**config.mk**
```make
export PLATFORM = asap7
export DESIGN_NAME = load_store_unit
export DESIGN_NICKNAME = d
export VERILOG_FILES = /design/src/rtl/lsu_pkg.sv /design/src/rtl/lsu_align.sv /design/src/rtl/load_store_unit.sv
export SDC_FILE = /design/constraint.sdc
export NUM_CORES = 1
export LEC_CHECK = 0
export ABC_AREA = 1
export BUFFER_PORTS_ARGS = -buffer_cell BUFx2_ASAP7_75t_R
export CAP_MARGIN = 20
export CORE_ASPECT_RATIO = 1.4
export CORE_MARGIN = 1
export CORE_UTILIZATION = 23
export CORNER = TC
export CTS_CLUSTER_DIAMETER = 8
export CTS_CLUSTER_SIZE = 12
export DETAILED_ROUTE_END_ITERATION = 6
export SLEW_MARGIN = 0
export SYNTH_ARGS = -nofsm -noshare
export SYNTH_HDL_FRONTEND = slang
export SYNTH_SLANG_ARGS = --single-unit
```
**constraint.sdc**
```tcl
# times in ps, capacitances in fF
create_clock -name clk -period 340 [get_ports clk]
set_input_delay 17 -clock clk [delete_from_list [all_inputs] [get_ports clk]]
set_output_delay 17 -clock clk [all_outputs]
set_load 1 [all_outputs]
```
**src/rtl/lsu_pkg.sv**
```systemverilog
// Shared encodings, state type and helpers for load_store_unit.
// LSU_MISALIGN_TRAP_EN adds the ERR state used for misaligned-access traps.
package lsu_pkg;

  localparam logic [1:0] SZ_BYTE = 2'b00;
  localparam logic [1:0] SZ_HALF = 2'b01;
  localparam logic [1:0] SZ_WORD = 2'b10;

  localparam int MEM_LAT_MAX = 7;

  typedef enum logic [2:0] {
    IDLE = 3'd0,
    RD   = 3'd1,
    WR   = 3'd2,
    DONE = 3'd3
`ifdef LSU_MISALIGN_TRAP_EN
    ,
    ERR  = 3'd4
`endif
  } lsu_state_t;

  // Size 2'b11 is an alias of word.
  function automatic logic is_word(input logic [1:0] size);
    return (size == SZ_WORD) || (size == 2'b11);
  endfunction

  function automatic logic is_misaligned(input logic [1:0] size, input logic [1:0] off);
    logic mis;
    case (size)
      SZ_BYTE: mis = 1'b0;
      SZ_HALF: mis = off[0];
      default: mis = (off != 2'b00);
    endcase
    return mis;
  endfunction

endpackage

```
**src/rtl/lsu_align.sv**
```systemverilog
// Big-endian sub-word lane logic: extract/extend for loads, merge for stores.
// Halfword lane selection uses off[1] only, so odd halfword offsets force-align.
module lsu_align
  import lsu_pkg::*;
(
  input  logic [31:0] word,
  input  logic [1:0]  off,
  input  logic [1:0]  size,
  input  logic        uns,
  input  logic [31:0] wdata,
  output logic [31:0] load_data,
  output logic [31:0] store_data
);

  logic [7:0]  byte_s;
  logic [15:0] half_s;
  logic [4:0]  byte_sh_s;
  logic [4:0]  half_sh_s;
  logic [31:0] byte_mask_s;
  logic [31:0] half_mask_s;

  // Offset 0 is the most significant lane, so masks shift right from the top.
  assign byte_sh_s   = {off, 3'b000};
  assign half_sh_s   = {off[1], 4'b0000};
  assign byte_mask_s = 32'hFF00_0000 >> byte_sh_s;
  assign half_mask_s = 32'hFFFF_0000 >> half_sh_s;

  // Lane select plus extension for loads and lane merge for stores.
  always_comb begin
    load_data  = word;
    store_data = wdata;
    case (off)
      2'd0:    byte_s = word[31:24];
      2'd1:    byte_s = word[23:16];
      2'd2:    byte_s = word[15:8];
      default: byte_s = word[7:0];
    endcase
    if (off[1]) begin
      half_s = word[15:0];
    end else begin
      half_s = word[31:16];
    end
    case (size)
      SZ_BYTE: begin
        load_data  = uns ? {24'h00_0000, byte_s} : {{24{byte_s[7]}}, byte_s};
        store_data = (word & ~byte_mask_s) | ({wdata[7:0], 24'h00_0000} >> byte_sh_s);
      end
      SZ_HALF: begin
        load_data  = uns ? {16'h0000, half_s} : {{16{half_s[15]}}, half_s};
        store_data = (word & ~half_mask_s) | ({wdata[15:0], 16'h0000} >> half_sh_s);
      end
      default: begin
        load_data  = word;
        store_data = wdata;
      end
    endcase
  end

endmodule

```
**src/rtl/load_store_unit.sv**
```systemverilog
// MIPS load/store unit: turns byte/half/word accesses into word accesses on data_memory.
// Define LSU_MISALIGN_TRAP_EN to trap misaligned half/word accesses via err instead of force-aligning.
module load_store_unit
  import lsu_pkg::*;
#(
  parameter  int size_ward = 2,
  parameter  int MEM_LAT   = 1,
  localparam int ADDR_W    = $clog2(4 * size_ward)
) (
  input  logic              clk,
  input  logic              rst,
  input  logic              req,
  input  logic              we,
  input  logic [1:0]        size,
  input  logic              uns,
  input  logic [ADDR_W-1:0] addr,
  input  logic [31:0]       wdata,
  output logic [31:0]       rdata,
  output logic              busy,
  output logic              done,
  output logic              err,
  output logic [ADDR_W-1:0] mem_address,
  output logic [31:0]       mem_write_data,
  output logic              mem_memread,
  output logic              mem_memwrite,
  input  logic [31:0]       mem_read_data
);

  localparam int LAT_C = (MEM_LAT < 1) ? 1 : ((MEM_LAT > MEM_LAT_MAX) ? MEM_LAT_MAX : MEM_LAT);
  localparam logic [2:0] LAT_LAST = 3'(LAT_C - 1);

  lsu_state_t        state_r;
  lsu_state_t        state_nxt_s;
  logic [2:0]        cnt_r;
  logic [2:0]        cnt_nxt_s;
  logic              we_r;
  logic              uns_r;
  logic [1:0]        size_r;
  logic [1:0]        off_r;
  logic [31:0]       wdata_r;
  logic              accept_s;
  logic              rd_last_s;
  logic [31:0]       load_data_s;
  logic [31:0]       store_data_s;
  logic [31:0]       rdata_r;
  logic [31:0]       mem_write_data_r;
  logic [ADDR_W-1:0] mem_address_r;
  logic              busy_r;
  logic              done_r;
  logic              mem_memread_r;
  logic              mem_memwrite_r;

  assign accept_s  = (state_r == IDLE) && req;
  assign rd_last_s = (state_r == RD) && (cnt_r == LAT_LAST);

  lsu_align u_align (
    .word       (mem_read_data),
    .off        (off_r),
    .size       (size_r),
    .uns        (uns_r),
    .wdata      (wdata_r),
    .load_data  (load_data_s),
    .store_data (store_data_s)
  );

  // Next-state and latency counter logic.
  always_comb begin
    state_nxt_s = state_r;
    cnt_nxt_s   = cnt_r;
    case (state_r)
      IDLE: begin
        cnt_nxt_s = 3'd0;
        if (req) begin
`ifdef LSU_MISALIGN_TRAP_EN
          if (is_misaligned(size, addr[1:0])) begin
            state_nxt_s = ERR;
          end else if (we && is_word(size)) begin
            state_nxt_s = WR;
          end else begin
            state_nxt_s = RD;
          end
`else
          if (we && is_word(size)) begin
            state_nxt_s = WR;
          end else begin
            state_nxt_s = RD;
          end
`endif
        end else begin
          state_nxt_s = IDLE;
        end
      end
      RD: begin
        if (cnt_r == LAT_LAST) begin
          state_nxt_s = we_r ? WR : DONE;
          cnt_nxt_s   = 3'd0;
        end else begin
          cnt_nxt_s   = cnt_r + 3'd1;
        end
      end
      WR:      state_nxt_s = DONE;
      DONE:    state_nxt_s = IDLE;
`ifdef LSU_MISALIGN_TRAP_EN
      ERR:     state_nxt_s = IDLE;
`endif
      default: state_nxt_s = IDLE;
    endcase
  end

  // State and counter registers.
  always_ff @(posedge clk or posedge rst) begin
    if (rst) begin
      state_r <= IDLE;
      cnt_r   <= 3'd0;
    end else begin
      state_r <= state_nxt_s;
      cnt_r   <= cnt_nxt_s;
    end
  end

  // Control outputs are registered from the next state so they align with state_r.
  always_ff @(posedge clk or posedge rst) begin
    if (rst) begin
      busy_r         <= 1'b0;
      done_r         <= 1'b0;
      mem_memread_r  <= 1'b0;
      mem_memwrite_r <= 1'b0;
    end else begin
      busy_r         <= (state_nxt_s != IDLE);
`ifdef LSU_MISALIGN_TRAP_EN
      done_r         <= (state_nxt_s == DONE) || (state_nxt_s == ERR);
`else
      done_r         <= (state_nxt_s == DONE);
`endif
      mem_memread_r  <= (state_nxt_s == RD);
      mem_memwrite_r <= (state_nxt_s == WR);
    end
  end

  // Request capture, load result and store word registers.
  always_ff @(posedge clk or posedge rst) begin
    if (rst) begin
      we_r             <= 1'b0;
      uns_r            <= 1'b0;
      size_r           <= 2'b00;
      off_r            <= 2'b00;
      wdata_r          <= 32'h0000_0000;
      mem_address_r    <= '0;
      mem_write_data_r <= 32'h0000_0000;
      rdata_r          <= 32'h0000_0000;
    end else begin
      if (accept_s) begin
        we_r          <= we;
        uns_r         <= uns;
        size_r        <= size;
        off_r         <= addr[1:0];
        wdata_r       <= wdata;
        mem_address_r <= {addr[ADDR_W-1:2], 2'b00};
        if (state_nxt_s == WR) begin
          mem_write_data_r <= wdata;
        end
      end
      if (rd_last_s) begin
        if (we_r) begin
          mem_write_data_r <= store_data_s;
        end else begin
          rdata_r <= load_data_s;
        end
      end
    end
  end

`ifdef LSU_MISALIGN_TRAP_EN
  logic err_r;

  // Trap flag, high for the single ERR cycle.
  always_ff @(posedge clk or posedge rst) begin
    if (rst) begin
      err_r <= 1'b0;
    end else begin
      err_r <= (state_nxt_s == ERR);
    end
  end

  assign err = err_r;
`else
  assign err = 1'b0;
`endif

  assign rdata          = rdata_r;
  assign busy           = busy_r;
  assign done           = done_r;
  assign mem_address    = mem_address_r;
  assign mem_write_data = mem_write_data_r;
  assign mem_memread    = mem_memread_r;
  assign mem_memwrite   = mem_memwrite_r;

endmodule

```
=== Word level (Yosys, flattened, before mapping) ===
Cells that the tools add are included.
W data, S select, Z words.

* Logic and storage cells: 64
* Input bits: 74
* Memories: 0
* Memory bits (read-only): 0
* Bits in writable memories: 0
* Bits in latches: 0
* Bits in registers: 113
* Output and inout port bits: 72

* Shift-type cells: 4
* Add/subtract/negate cells: 1
* Magnitude comparators: 0
* Multiplexer cells: 17
* Bitwise logic cells: 7
* Equal/unequal tests: 10
* Multiply operators: 0
* Reduce and logical (&&, ||, !) cells: 11
* Divide/modulo/power cells: 0

{| class="wikitable"
|+ Operator list
! operator !! number
|-
| $mux W32 || 6
|-
| $pmux W32 S2 || 2
|-
| $and A32 B32 Y32 || 2
|-
| $not A32 Y32 || 2
|-
| $or A32 B32 Y32 || 2
|-
| $shr A32 B5 Y32 || 2
|-
| $shr A32 B5 Y32 const A || 2
|-
| $pmux W8 S3 || 1
|-
| $mux W16 || 1
|-
| $eq A3 B2 Y1 const B || 3
|-
| $mux W3 || 3
|-
| $pmux W3 S3 || 1
|-
| $eq A2 B2 Y1 const B || 3
|-
| $eq A3 B1 Y1 const B || 2
|-
| $logic_not A3 Y1 || 2
|-
| $pmux W3 S2 || 1
|-
| $eq A2 B1 Y1 const B || 2
|-
| $logic_not A2 Y1 || 2
|-
| $add A3 B1 Y3 const B || 1
|-
| $logic_and A1 B1 Y1 || 3
|-
| $reduce_bool A3 Y1 || 1
|-
| $mux W2 || 1
|-
| $reduce_and A2 Y1 || 1
|-
| $reduce_bool A2 Y1 || 1
|-
| other kinds (3) || 3
|}

=== Depth between registers and ports, before layout ===
Gate-level depths: netlist (run 1).

* Word-level depth: 11
* Depth in mapped cells: 9
* Mapped depth without buffers: 7

=== Cells and area by module ===
Synthesis (run 1) repeated with hierarchy kept, for this count alone.

* Cell total of the unflattened synthesis: 849
* Area total of the unflattened synthesis: 111.100 um2

{| class="wikitable"
|+ Modules (own cells, without submodules)
! module !! area each (um2) !! times used !! cells an instance !! sequential area each (um2)
|-
| load_store_unit || 79.928 || 1 || 557 || 42.457
|-
| lsu_align || 31.172 || 1 || 292 || 0.000
|}

=== Least setup slack after synthesis (run 1) ===
OpenSTA, ideal clock, no wires.

* Path type: reg-to-reg
* From: register cnt_r[0]
* To: register mem_write_data_r[27], in the netlist mem_write_data[27]
* Library setup time: 25.8 ps
* Arrival: 241.3 ps
* Setup slack: 72.9 ps
* Cell stages (with the launch flop): 7
* Path buffers: 1
* Required time: 314.2 ps
* Clock period less this slack: 267.1 ps
* Cells stage by stage: DFFASRHQNx1 -> NAND3x1 -> NOR3x2 -> INVx2 -> BUFx6f -> NOR2x1 -> AOI22x1

* Cells in the longest elaborated chain, start to end: 8
* Elaborated cells on any way between the ends: 9
* Those cells by class: eq/ne: 1; mux: 6; reduce/logical: 2

{| class="wikitable"
|+ Ends and longest elaborated chain
! item !! line !! source
|-
| start: declaration || load_store_unit.sv:34 || <nowiki>logic [2:0] cnt_r;</nowiki>
|-
| start signal: assignment || load_store_unit.sv:117 || <nowiki>cnt_r <= cnt_nxt_s;</nowiki>
|-
| $logic_not A3 Y1 (*) || load_store_unit.sv:54, load_store_unit.sv:94 ||
|-
| $mux W3 || load_store_unit.sv:94 || <nowiki>if (cnt_r == LAT_LAST) begin</nowiki>
|-
| $pmux W3 S3 || load_store_unit.sv:70 || <nowiki>case (state_r)</nowiki>
|-
| $eq A3 B2 Y1 || load_store_unit.sv:159 || <nowiki>if (state_nxt_s == WR) begin</nowiki>
|-
| $mux W32 || load_store_unit.sv:159 ||
|-
| $mux W32 || load_store_unit.sv:152 || <nowiki>if (accept_s) begin</nowiki>
|-
| $mux W32 || load_store_unit.sv:164 || <nowiki>if (we_r) begin</nowiki>
|-
| $mux W32 (*) || load_store_unit.sv:163 || <nowiki>if (rd_last_s) begin</nowiki>
|-
| end signal: assignment || load_store_unit.sv:160 || <nowiki>mem_write_data_r <= wdata;</nowiki>
|-
| end signal: assignment || load_store_unit.sv:165 || <nowiki>mem_write_data_r <= store_data_s;</nowiki>
|-
| end: declaration || load_store_unit.sv:46 || <nowiki>logic [31:0] mem_write_data_r;</nowiki>
|}

Mark *: on every way between the ends. The rest lies on a longest branch, timed or not.
A chain may end at the register's enable or synchronous reset.

=== Worst setup path after layout (run 1) ===
* From: register state_r[1]
* To: register rdata_r[28], in the netlist rdata[28]

* Cells in the longest elaborated chain, start to end: 3

{| class="wikitable"
|+ Ends and longest elaborated chain
! item !! line !! source
|-
| start: declaration || load_store_unit.sv:32 || <nowiki>lsu_state_t state_r;</nowiki>
|-
| start signal: assignment || load_store_unit.sv:116 || <nowiki>state_r <= state_nxt_s;</nowiki>
|-
| $eq A3 B1 Y1 || load_store_unit.sv:54 || <nowiki>assign rd_last_s = (state_r == RD) && (cnt_r == LAT_LAST);</nowiki>
|-
| $logic_and A1 B1 Y1 || load_store_unit.sv:54 ||
|-
| $reduce_and A2 Y1 (no line) || - ||
|-
| end signal: assignment || load_store_unit.sv:167 || <nowiki>rdata_r <= load_data_s;</nowiki>
|-
| end: declaration || load_store_unit.sv:45 || <nowiki>logic [31:0] rdata_r;</nowiki>
|}

Every way passes these cells.

==> results.md, run 1 <==
| Stage | Item | Reported |
| --- | --- | --- |
| hold path | Worst Hold Path EP | wdata_r[2] |
| hold path | Type of the worst min-delay path | input port to register |
| placement | Number of port buffers | 142 |
| routing | Length of the first detailed-routing pass in iterations | 4 |
| layout | Most frequent cells in the layout | BUFx2, NOR2x1, INVx1 |
| sta | Final Max Slew Viols | 0 |
| sta | Worst clock skew | 3.78 ps |
| routing | Per-cell via count in the routed design | 6.24 |
| worst setup path | Worst endpoint required time | 379 ps |
| sta | RSZ-0062 raised after global routing | no |
| layout | Most common cell after layout, fill and taps aside | BUFx2 |
| layout | Area added between synthesis and finish | 22.1% |
| layout | Finished Cell Area | 147 µm² |
| routing | Drc violations | 0 |
| worst setup path | Startpoint of the lowest-slack register-to-register path | state_r[1] |
| sta | Slew HR | 0.517 |
| layout | ANT cells | 0 |
| worst setup path | Setup slack of the most critical reg-to-reg path | 20 ps |
| cts | Largest buffer count on any clock path | 2 |
| worst setup path | Type of the setup path with the least slack | register to register |
| sta | Finish-stage setup viols | 0 |
| worst setup path | Top fanout value on the critical path | 16 |
| outcome | Run status | completed |
| floorplanning | Std-Cell Core Area | 515 µm² |
| synth | Netlist Area Pre-Place | 120 µm² |
| synth | Avg Inst Size Synth | 0.126 µm² |
| cts | H-tree Lvls | 3 |
| power and ir drop | Max IR drop VDD | 4.56 mV |
| placement | Post-placement cell area | 139 µm² |
| sta | Clock period minus worst slack | 320 ps |
| power and ir drop | Leakage power | 97.8 nW |
| worst setup path | Endpoint of the worst register-to-register path | rdata[28] |
| sta | Highest attainable clock frequency | 3120 MHz |
| layout | NumNets Final | 1349 |
| placement | Detailed-placement wirelength estimate | 2750 µm |
| synth | Number of warning messages in the yosys log | 1 |
| cts | Total CTS buffers | 9 |
| routing | Routed wire length | 3430 µm |
| cts | TritonCTS sink count | 112 |
| worst setup path | Logic depth of the worst register-to-register path | 6 |
| routing | Average wire per cell in the routed design | 2.32 µm |
| worst setup path | Critical path endpoint category | register |
| floorplanning | Die Outline Area | 621 µm² |
| synth | Number of cells produced by synthesis | 958 |
| routing | DR iter-0 viols | 138 |
| floorplanning | Top-Level Pins | 146 |
| hold path | Startpoint of the tightest hold check path | wdata[2] |
| global routing | Wire length of the first global-routing pass | 5160 µm |
| global routing | Total gr overflow | 0 |
| layout | Share of layout cells above drive strength 1 | 0.306 |
| global routing | Maximum number of pins on one net before global-route repair | 43 |
| sta | Tcrit/Tclk final | 0.942 |
| worst setup path | Worst setup SP type | register |
| placement | Cell total after placement | 1378 |
| placement | Final GP Congestion | 0.568 |
| power and ir drop | PD cells | 19000 nW/µm² |
| power and ir drop | Power after layout | 2.79 mW |
| synth | Dominant synthesized flop cell | DFFASRHQNx1 |
| run | Count of max-cap constraint violations | 0 |
| floorplanning | Std-Cell Rows | 99 |
| floorplanning | Starting Density | 0.234 |
| sta | Fin Setup TNS | 0 ps |
| cts | CTS tree | built |
| hold path | Depth of the worst hold-timing path | 4 |
| synth | Flop and latch count out of synthesis | 112 |
| sta | Measured slew at the worst slew-check pin | 155 ps |
| worst setup path | Data arrival at the endpoint of the critical path | 359 ps |
| routing | Remaining antenna violation count | 0 |
| synth | Share of the yosys chip area belonging to registers | 0.352 |
| synth | Count of different cell masters after synthesis | 32 |
| floorplanning | Die width | 21.3 µm |
| floorplanning | Height of the chip | 29.1 µm |
| cts | CTS Root Buffer Type | BUFx8 |
| global routing | Vias in the first global route | 8631 |
| cts | Number of instances resized during post-cts repair | 0 |
| synth | FFs w/ async S/R, synth | 1.00 |
| layout | Fin cells | 1477 |
| global routing | Total global-route track usage | 0.0674 |
| cts | Clock latency reported for the late side of the worst-skew pair | 59 ps |
| layout | Final core utilization | 0.285 |
| sta | Fin. Hold Viols | 0 |
| cts | Clock-pin slew of the registers on the worst-case setup and hold paths | 22 ps |
| routing | Via count of the routed design | 9210 |
==> cell families (layout without fill, tap and decap cells) <==
family / after synthesis / after routing / share of synthesized area
flip-flops: 112 / 112 / 0.352
buffers and inverters: 196 / 404 / 0.0984
AO/OA/AOI/OAI: 292 / 292 / 0.267
XOR/XNOR: 2 / 2 / 0.00266
AND/OR/NAND/NOR: 354 / 354 / 0.279
other: 2 / 115 / 0.000726
==> per-stage QoR <==
| stage | hold slack, ps | setup slack [ps] |
|---|---|---|
| after floorplan | 24.9 | 23.7 |
| final | 3.46 | 19.8 |
| after detailed placement | 42.5 | 20.7 |
| after global placement | 42.5 | 24.3 |
| after CTS | 0.105 | 22.7 |
| after global routing | 0.300 | 7.25 |
==> repair_timing <==
action	in CTS	in global routing
endpoints found under the hold margin	112	0
hold buffers	84	0
setup buffers	0	0
==> worst max path at each step <==
stage	start	end	slack, ps
global route	state_r[1]	rdata[28]	7
floorplan	rst	busy	24
finish	state_r[1]	rdata[28]	20
detailed placement	off_r[1]	mem_write_data[31]	21
global placement	off_r[1]	mem_write_data[31]	24
CTS	state_r[1]	rdata[7]	23
==> sequential cells by signal, indices dropped and copies added, names as in the netlist, 2 cells and up <==
name and cells:
wdata_r 32, cnt_r 3, state_r 2, off_r 2, rdata 32, size_r 2
mem_write_data 32
==> worst max-delay path: stages, from the launching register on <==
cell and delay [ps]:
DFFASRHQNx1 94, NAND2x2 46, NOR2x2 28, NAND2x2 40, BUFx3 50, AOI21x1 18
AOI21x1 14
==> area by class of cell <==
type,instances,area (µm²)
Clock inverter,4,0.365
Sequential cell,112,42.5
Fill cell,2520,368
Multi-Input combinational cell,648,66.1
Tap cell,198,5.77
Clock buffer,11,1.82
Tie cell,115,5.03
Inverter,135,6.08
Timing Repair Buffer,254,19.5
==> synthesized netlist by cell type, types with 2 or more instances <==
cell | count | share of area
AND2x2 | 61 | 0.044
AO21x1 | 86 | 0.062
AOI211x1 | 8 | 0.012
AOI21x1 | 75 | 0.073
AOI22x1 | 2 | 0.0024
BUFx2 | 32 | 0.019
BUFx3 | 12 | 0.0087
BUFx4f | 5 | 0.0048
BUFx6f | 10 | 0.012
DFFASRHQNx1 | 112 | 0.35
INVx1 | 128 | 0.046
INVx2 | 5 | 0.0024
NAND2x1 | 98 | 0.071
NAND2x2 | 6 | 0.0073
NAND3x1 | 22 | 0.029
NOR2x1 | 140 | 0.10
NOR2x2 | 6 | 0.0073
NOR3x1 | 2 | 0.0027
OA21x2 | 23 | 0.019
OAI21x1 | 85 | 0.082
OAI22x1 | 13 | 0.016
OR2x2 | 16 | 0.012
OR3x1 | 2 | 0.0015
==> metal layers <==
metal	wire length, µm	track usage	share of wire
M7	0	0	0
M6	0	0	0
M3	1690	0.135	0.49
M5	104	0.0184	0.030
M4	296	0.0204	0.086
M2	1340	0.155	0.39
==> power by group <==
group	internal (mW)	total (mW)	switching [mW]
Clock	0.110	0.249	0.139
Sequential	0.657	0.795	0.138
Combinational	0.702	1.75	1.04
Total	1.47	2.79	1.32
Power figures use the tool's default switching activity.
==> run 2: changes to the inputs <==
CORE_MARGIN = 1.5   (was 1)
CORE_UTILIZATION = 40   (was 23)
==> run 2 against run 1 <==
  * Highest routed layer unchanged
  * Largest power group unchanged
  * Non-clock buffer count is 101 higher
  * Utilization grew 23 points
  * Sequential power shrank 0.6%
  * Clock skew increased by 2.7 ps
==> results.md, run 2 (synthesis results as in run 1) <==
| Stage | Item | Reported | Delta |
| --- | --- | --- | --- |
| worst setup path | Top fanout value on the critical path | 34 | +18 |
| layout | Footprint of the multi-input gates | 66.1 µm² | unchanged |
| power and ir drop | Leakage power | 104 nW | +6.4% |
| placement | Detailed-placement wirelength estimate | 2360 µm | -14% |
| worst setup path | Data arrival at the endpoint of the critical path | 383 ps | +24 ps |
| placement | Final GP Congestion | 0.563 | -0.97% |
| layout | Share of layout cells above drive strength 1 | 0.358 | +0.0512 |
| layout | Sequential cell area in the final layout | 42.5 µm² | unchanged |
| cts | CTS tree | built |  |
| power and ir drop | PD cells | 18700 nW/µm² | -1.5% |
| routing | Length of the first detailed-routing pass in iterations | 4 | unchanged |
| layout | NumNets Final | 1450 | +7.5% |
| routing | Remaining antenna violation count | 0 | unchanged |
| worst setup path | Worst setup SP type | register |  |
| floorplanning | Top-Level Pins | 146 | unchanged |
| layout | Filler cell count in the final layout | 1731 | -31% |
| sta | Final Max Slew Viols | 0 | unchanged |
| sta | Tcrit/Tclk final | 0.961 | +0.0189 |
| layout | Finished Cell Area | 153 µm² | +3.7% |
| worst setup path | Logic depth of the worst register-to-register path | 8 | +2 |
| global routing | Total global-route track usage | 0.0921 | +0.0247 |
| sta | Highest attainable clock frequency | 3060 MHz | -2.0% |
| global routing | Total gr overflow | 0 | unchanged |
| placement | Post-placement cell area | 138 µm² | -0.88% |
| cts | Largest buffer count on any clock path | 2 | unchanged |
| hold path | Type of the worst min-delay path | input port to register |  |
| layout | ANT cells | 0 | unchanged |
| routing | Routed wire length | 3140 µm | -8.5% |
| global routing | Wire length of the first global-routing pass | 4820 µm | -6.4% |
| sta | Measured slew at the worst slew-check pin | 165 ps | +10.7 ps |
| cts | Clock latency reported for the late side of the worst-skew pair | 73 ps | +14 ps |
| run | Count of max-cap constraint violations | 0 | unchanged |
| routing | Per-cell via count in the routed design | 6.27 | +0.50% |
| cts | Clock-pin slew of the registers on the worst-case setup and hold paths | 35 ps | +13 ps |
| floorplanning | Std-Cell Rows | 75 | -24% |
| global routing | Maximum number of pins on one net before global-route repair | 48 | +12% |
| sta | Fin Setup TNS | 0 ps | unchanged |
| routing | Drc violations | 0 | unchanged |
| placement | Number of port buffers | 142 | unchanged |
| floorplanning | Die width | 17.7 µm | -17% |
| routing | Average wire per cell in the routed design | 2.05 µm | -12% |
| sta | Worst clock skew | 6.51 ps | +2.73 ps |
| worst setup path | Endpoint of the worst register-to-register path | rdata[6] |  |
| sta | Finish-stage setup viols | 0 | unchanged |
| worst setup path | Setup slack of the most critical reg-to-reg path | 13 ps | -6 ps |
| sta | Clock period minus worst slack | 327 ps | +6.42 ps |
| routing | DR iter-0 viols | 152 | +10% |
| floorplanning | Height of the chip | 23.5 µm | -19% |
| worst setup path | Startpoint of the worst setup timing path | state_r[1] |  |
| worst setup path | Type of the setup path with the least slack | register to register |  |
| layout | Area added between synthesis and finish | 26.6% |  |
| layout | Most common cell after layout, fill and taps aside | BUFx2 |  |
| outcome | Run status | completed |  |
| global routing | Vias in the first global route | 8843 | +2.5% |
| cts | Number of post-CTS setup repair buffers | 0 | unchanged |
| sta | Fin. Hold Viols | 0 | unchanged |
| power and ir drop | Max IR drop VDD | 5.13 mV | +13% |
| floorplanning | Std-Cell Core Area | 296 µm² | -42% |
| routing | Via count of the routed design | 9594 | +4.2% |
| worst setup path | Critical path endpoint category | register |  |
| cts | CTS Root Buffer Type | BUFx4 |  |
| worst setup path | Startpoint of the lowest-slack register-to-register path | state_r[1] |  |
| sta | RSZ-0062 raised after global routing | no |  |
| floorplanning | Starting Density | 0.406 | +0.173 |
| layout | Most frequent cells in the layout | BUFx2, NOR2x1, INVx1 |  |
| worst setup path | Critical path endpoint | rdata[6] |  |
| cts | Total CTS buffers | 9 | unchanged |
| worst setup path | Worst endpoint required time | 397 ps | +18 ps |
| cts | H-tree Lvls | 3 | unchanged |
| cts | TritonCTS sink count | 112 | unchanged |
| floorplanning | Die Outline Area | 416 µm² | -33% |
| sta | Slew HR | 0.484 | -0.0336 |
==> run 2: cell types whose count changed in the layout (fill, tap and decap cells not counted), sizes merged <==
cell / change
BUF: +99
INV: +3
==> run 2: layout make-up <==
type,instances,area share
Tie cell,115,0.0330
Timing Repair Buffer,355,0.176
Tap cell,150,0.0287
Sequential cell,112,0.278
Inverter,135,0.0400
Clock inverter,7,0.00440
Clock buffer,9,0.00602
Multi-Input combinational cell,648,0.433
==> run 2: worst max-delay path, stage by stage, from the launching register on <==
cell,delay [ps]
DFFASRHQNx1,96
NAND2x2,45
NOR2x2,28
NAND2x2,22
BUFx6f,40
AOI21x1,16
BUFx2,23
AOI21x1,11
BUFx2,18
==> run 2: through the flow <==
step	std cells	setup slack [ps]	hold slack [ps]	util	total power [mW]
after floorplan	1071	23.7	24.9	-	2.26
after global placement	1332	31.4	41.8	0.464	2.53
after detailed placement	1332	30.0	41.9	0.464	2.54
after CTS	1530	10.2	0.440	0.514	2.87
after global routing	1531	3.21	0.124	0.515	2.98
final	1531	13.4	3.89	0.515	2.85
==> run 2: how the worst min path moves through the flow <==
stage | from | end | depth (start not counted)
6_report | wdata[5] | wdata_r[5] | 5
5_1_grt | mem_read_data[21] | rdata[21] | 5
4_1_cts | mem_read_data[17] | rdata[1] | 5
3_5_place_dp | addr[2] | mem_address[2] | 2
3_3_place_gp | addr[2] | mem_address[2] | 2
2_1_floorplan | addr[2] | mem_address[2] | 1
==> run 2: what timing repair did <==
action | CTS | global route
hold buffers | 182 | 1
endpoints found under the setup margin | 0 | 1
gates resized for setup | 0 | 1
hold endpoints to repair | 136 | 2
==> run 2: power by group <==
part / internal, mW / leakage [nW] / switching [mW]
clock network: 0.0602 / 1.89 / 0.144
logic: 0.795 / 82.8 / 1.06
registers: 0.654 / 19.4 / 0.135
total: 1.51 / 104 / 1.34
==> run 2: per-layer routing <==
layer  routed length, µm  GRT usage  vias to the layer above
M5                    92     0.0256                        0
M6                     0          0                        0
M2                  1250      0.214                     5329
M7                     0          0                        -
M4                   229     0.0182                       73
M1                     -          -                     3741
M3                  1570      0.190                      451
==> run 3: changes to the inputs <==
CORE_MARGIN = 1   (was 1.5)
SLEW_MARGIN = unset   (was 0)
==> run 3 against run 2 <==
  * Maximum frequency decreased by 0.38%
  * Routed wire length down 2.5%
  * Worst hold slack worse by 4.9 ps
  * Sequential power about the same
  * Non-clock buffer count decreased by 22
  * Sequential cell count did not move
  * The run now ends with hold timing unresolved
  * Combinational power hardly changed
  * Critical path depth is the same
  * Via count is 0.88% lower
  * Total power fell by 0.67%
  * Die area fell by 9.7%
==> results.md, run 3 (synthesis results as in run 1) <==
| Stage | Item | Reported | Delta |
| --- | --- | --- | --- |
| worst setup path | Setup slack of the most critical reg-to-reg path | 12 ps | about the same |
| cts | Total CTS buffers | 9 | unchanged |
| routing | Routed wire length | 3060 µm | -2.5% |
| sta | Tcrit/Tclk final | 0.964 | +0.00367 |
| routing | M3 WL | 1560 µm | -0.32% |
| layout | Finished Cell Area | 151 µm² | -1.0% |
| global routing | Wire length of the first global-routing pass | 4780 µm | -0.87% |
| layout | NumNets Final | 1428 | -1.5% |
| cts | CTS Root Buffer Type | BUFx4 |  |
| layout | Fin cells | 1508 | -1.5% |
| placement | Final GP Congestion | 0.567 | +0.85% |
| cts | Number of instances resized during post-cts repair | 0 | unchanged |
| layout | Final core utilization | 0.509 | -0.00521 |
| outcome | Run status | complete, but fails checks |  |
| floorplanning | Starting Density | 0.406 | unchanged |
| worst setup path | Startpoint of the lowest-slack register-to-register path | off_r[1] |  |
| worst setup path | Top fanout value on the critical path | 34 | unchanged |
| routing | Drc violations | 0 | unchanged |
| layout | Footprint of the multi-input gates | 66.1 µm² | unchanged |
| floorplanning | Die Outline Area | 376 µm² | -9.7% |
| routing | Length of the first detailed-routing pass in iterations | 4 | unchanged |
| layout | Area added between synthesis and finish | 25.3% |  |
| power and ir drop | Power after layout | 2.83 mW | -0.67% |
| sta | Worst path setup slack after routing | 12.1 ps | -1.25 ps |
| layout | Share of layout cells above drive strength 1 | 0.347 | -0.0109 |
| power and ir drop | Leakage power | 102 nW | -1.6% |
| hold path | Type of the worst min-delay path | input port to asynchronous set/reset pin |  |
| sta | Final hold slack | -1.05 ps | -4.94 ps |
| worst setup path | Data arrival at the endpoint of the critical path | 381 ps | -2 ps |
| outcome | Violated checks | hold timing |  |
| sta | Fin. Hold Viols | 1 | +1 |
| power and ir drop | Max IR drop VDD | 6.34 mV | +24% |
| placement | Setup WS pre-CTS | 25.9 ps | -4.07 ps |
| worst setup path | Logic depth of the worst register-to-register path | 8 | unchanged |
| power and ir drop | PD cells | 18700 nW/µm² | +0.34% |
| global routing | Total gr overflow | 0 | unchanged |
| routing | Remaining antenna violation count | 0 | unchanged |
| floorplanning | Std-Cell Rows | 75 | unchanged |
| sta | Finish-stage setup viols | 0 | unchanged |
| sta | Measured slew at the worst slew-check pin | 180 ps | +14.4 ps |
| worst setup path | Critical path endpoint category | register |  |
| routing | Per-cell via count in the routed design | 6.31 | +0.64% |
| routing | Via count of the routed design | 9510 | -0.88% |
| layout | Most common cell after layout, fill and taps aside | BUFx2 |  |
| layout | Sequential cell area in the final layout | 42.5 µm² | unchanged |
| layout | Most frequent cells in the layout | BUFx2, NOR2x1, INVx1 |  |
| sta | RSZ-0062 raised after global routing | no |  |
| layout | ANT cells | 0 | unchanged |
| sta | Slew HR | 0.439 | -0.0451 |
| placement | Detailed-placement wirelength estimate | 2310 µm | -2.3% |
| layout | Filler cell count in the final layout | 1752 | +1.2% |
| floorplanning | Top-Level Pins | 146 | unchanged |
| worst setup path | Worst setup SP type | register |  |
| placement | Number of port buffers | 142 | unchanged |
| sta | Worst clock skew | 4.95 ps | -1.56 ps |
| floorplanning | Die width | 16.7 µm | -5.7% |
| global routing | Vias in the first global route | 8843 | unchanged |
| floorplanning | Std-Cell Core Area | 296 µm² | unchanged |
| sta | Fin Setup TNS | 0 ps | unchanged |
| cts | H-tree Lvls | 3 | unchanged |
| worst setup path | Worst endpoint required time | 394 ps | -3 ps |
| routing | Length of routed wiring on M2 | 1200 µm | -3.5% |
| routing | M4 layer wire length in the routed design | 223 µm | -2.6% |
| cts | Largest buffer count on any clock path | 2 | unchanged |
| sta | Clock period minus worst slack | 328 ps | +1.25 ps |
| cts | Clock-pin slew of the registers on the worst-case setup and hold paths | 31 ps | -4 ps |
| routing | Average wire per cell in the routed design | 2.03 µm | -1.1% |
| placement | Post-placement cell area | 137 µm² | -0.25% |
| worst setup path | Type of the setup path with the least slack | register to register |  |
| routing | Top sig layer | M5 |  |
| global routing | Total global-route track usage | 0.100 | +0.00805 |
| floorplanning | Height of the chip | 22.5 µm | -4.2% |
| sta | Highest attainable clock frequency | 3050 MHz | -0.38% |
| routing | DR iter-0 viols | 174 | +14% |
| worst setup path | Endpoint of the worst register-to-register path | mem_write_data[26] |  |
| cts | Clock latency reported for the late side of the worst-skew pair | 70 ps | -3 ps |
| run | Count of max-cap constraint violations | 0 | unchanged |
| cts | CTS tree | built |  |
| cts | TritonCTS sink count | 112 | unchanged |
| worst setup path | Startpoint of the worst setup timing path | off_r[1] |  |
| sta | Final Max Slew Viols | 0 | unchanged |
| placement | Cell total after placement | 1328 | -0.30% |
| global routing | Maximum number of pins on one net before global-route repair | 49 | +2.1% |
## run 3: changes by cell type in the layout (fill, tap and decap cells not counted), sizes merged
cell / delta
BUF: -18
INV: -5
## run 3: layout make-up
| cell class | count | share of cell area |
|---|---|---|
| Tap cell | 150 | 0.0290 |
| Timing Repair Buffer | 333 | 0.167 |
| Clock buffer | 13 | 0.0102 |
| Multi-Input combinational cell | 648 | 0.438 |
| Tie cell | 115 | 0.0333 |
| Clock inverter | 2 | 0.000966 |
| Inverter | 135 | 0.0403 |
| Sequential cell | 112 | 0.281 |
## run 3: how the worst max path moves through the flow
| stage | end | slack, ps |
|---|---|---|
| floorplan | busy | 24 |
| global placement | mem_write_data[29] | 31 |
| detailed placement | mem_write_data[30] | 26 |
| CTS | mem_write_data[26] | 12 |
| global route | mem_write_data[26] | 5 |
| finish | mem_write_data[26] | 12 |
## run 3: worst max-delay path, cell delays in order, from the launching register on
cell         delay (ps)
DFFASRHQNx1          83
BUFx6f               44
NAND2x2              43
INVx2                34
AO21x1               33
OAI21x1              14
NOR2x1               13
OAI21x1              13
BUFx2                20
## run 3: metal layers
metal,GRT usage,vias to the layer above
M1,-,3696
M5,0.0211,0
M2,0.233,5270
M3,0.210,469
M6,0,0
M4,0.0222,75
M7,0,-
## run 3: report_power, final
part	leakage, nW	total, mW	switching [mW]	internal [mW]
clock	2.08	0.213	0.128	0.0854
combinational	80.9	1.83	1.06	0.772
sequential	19.4	0.788	0.133	0.655
## run 3: repair_timing
item / CTS / global route
hold endpoints to repair: 143 / 5
hold buffers: 158 / 5
endpoints found under the setup margin: 0 / 1
setup buffers: 0 / 2
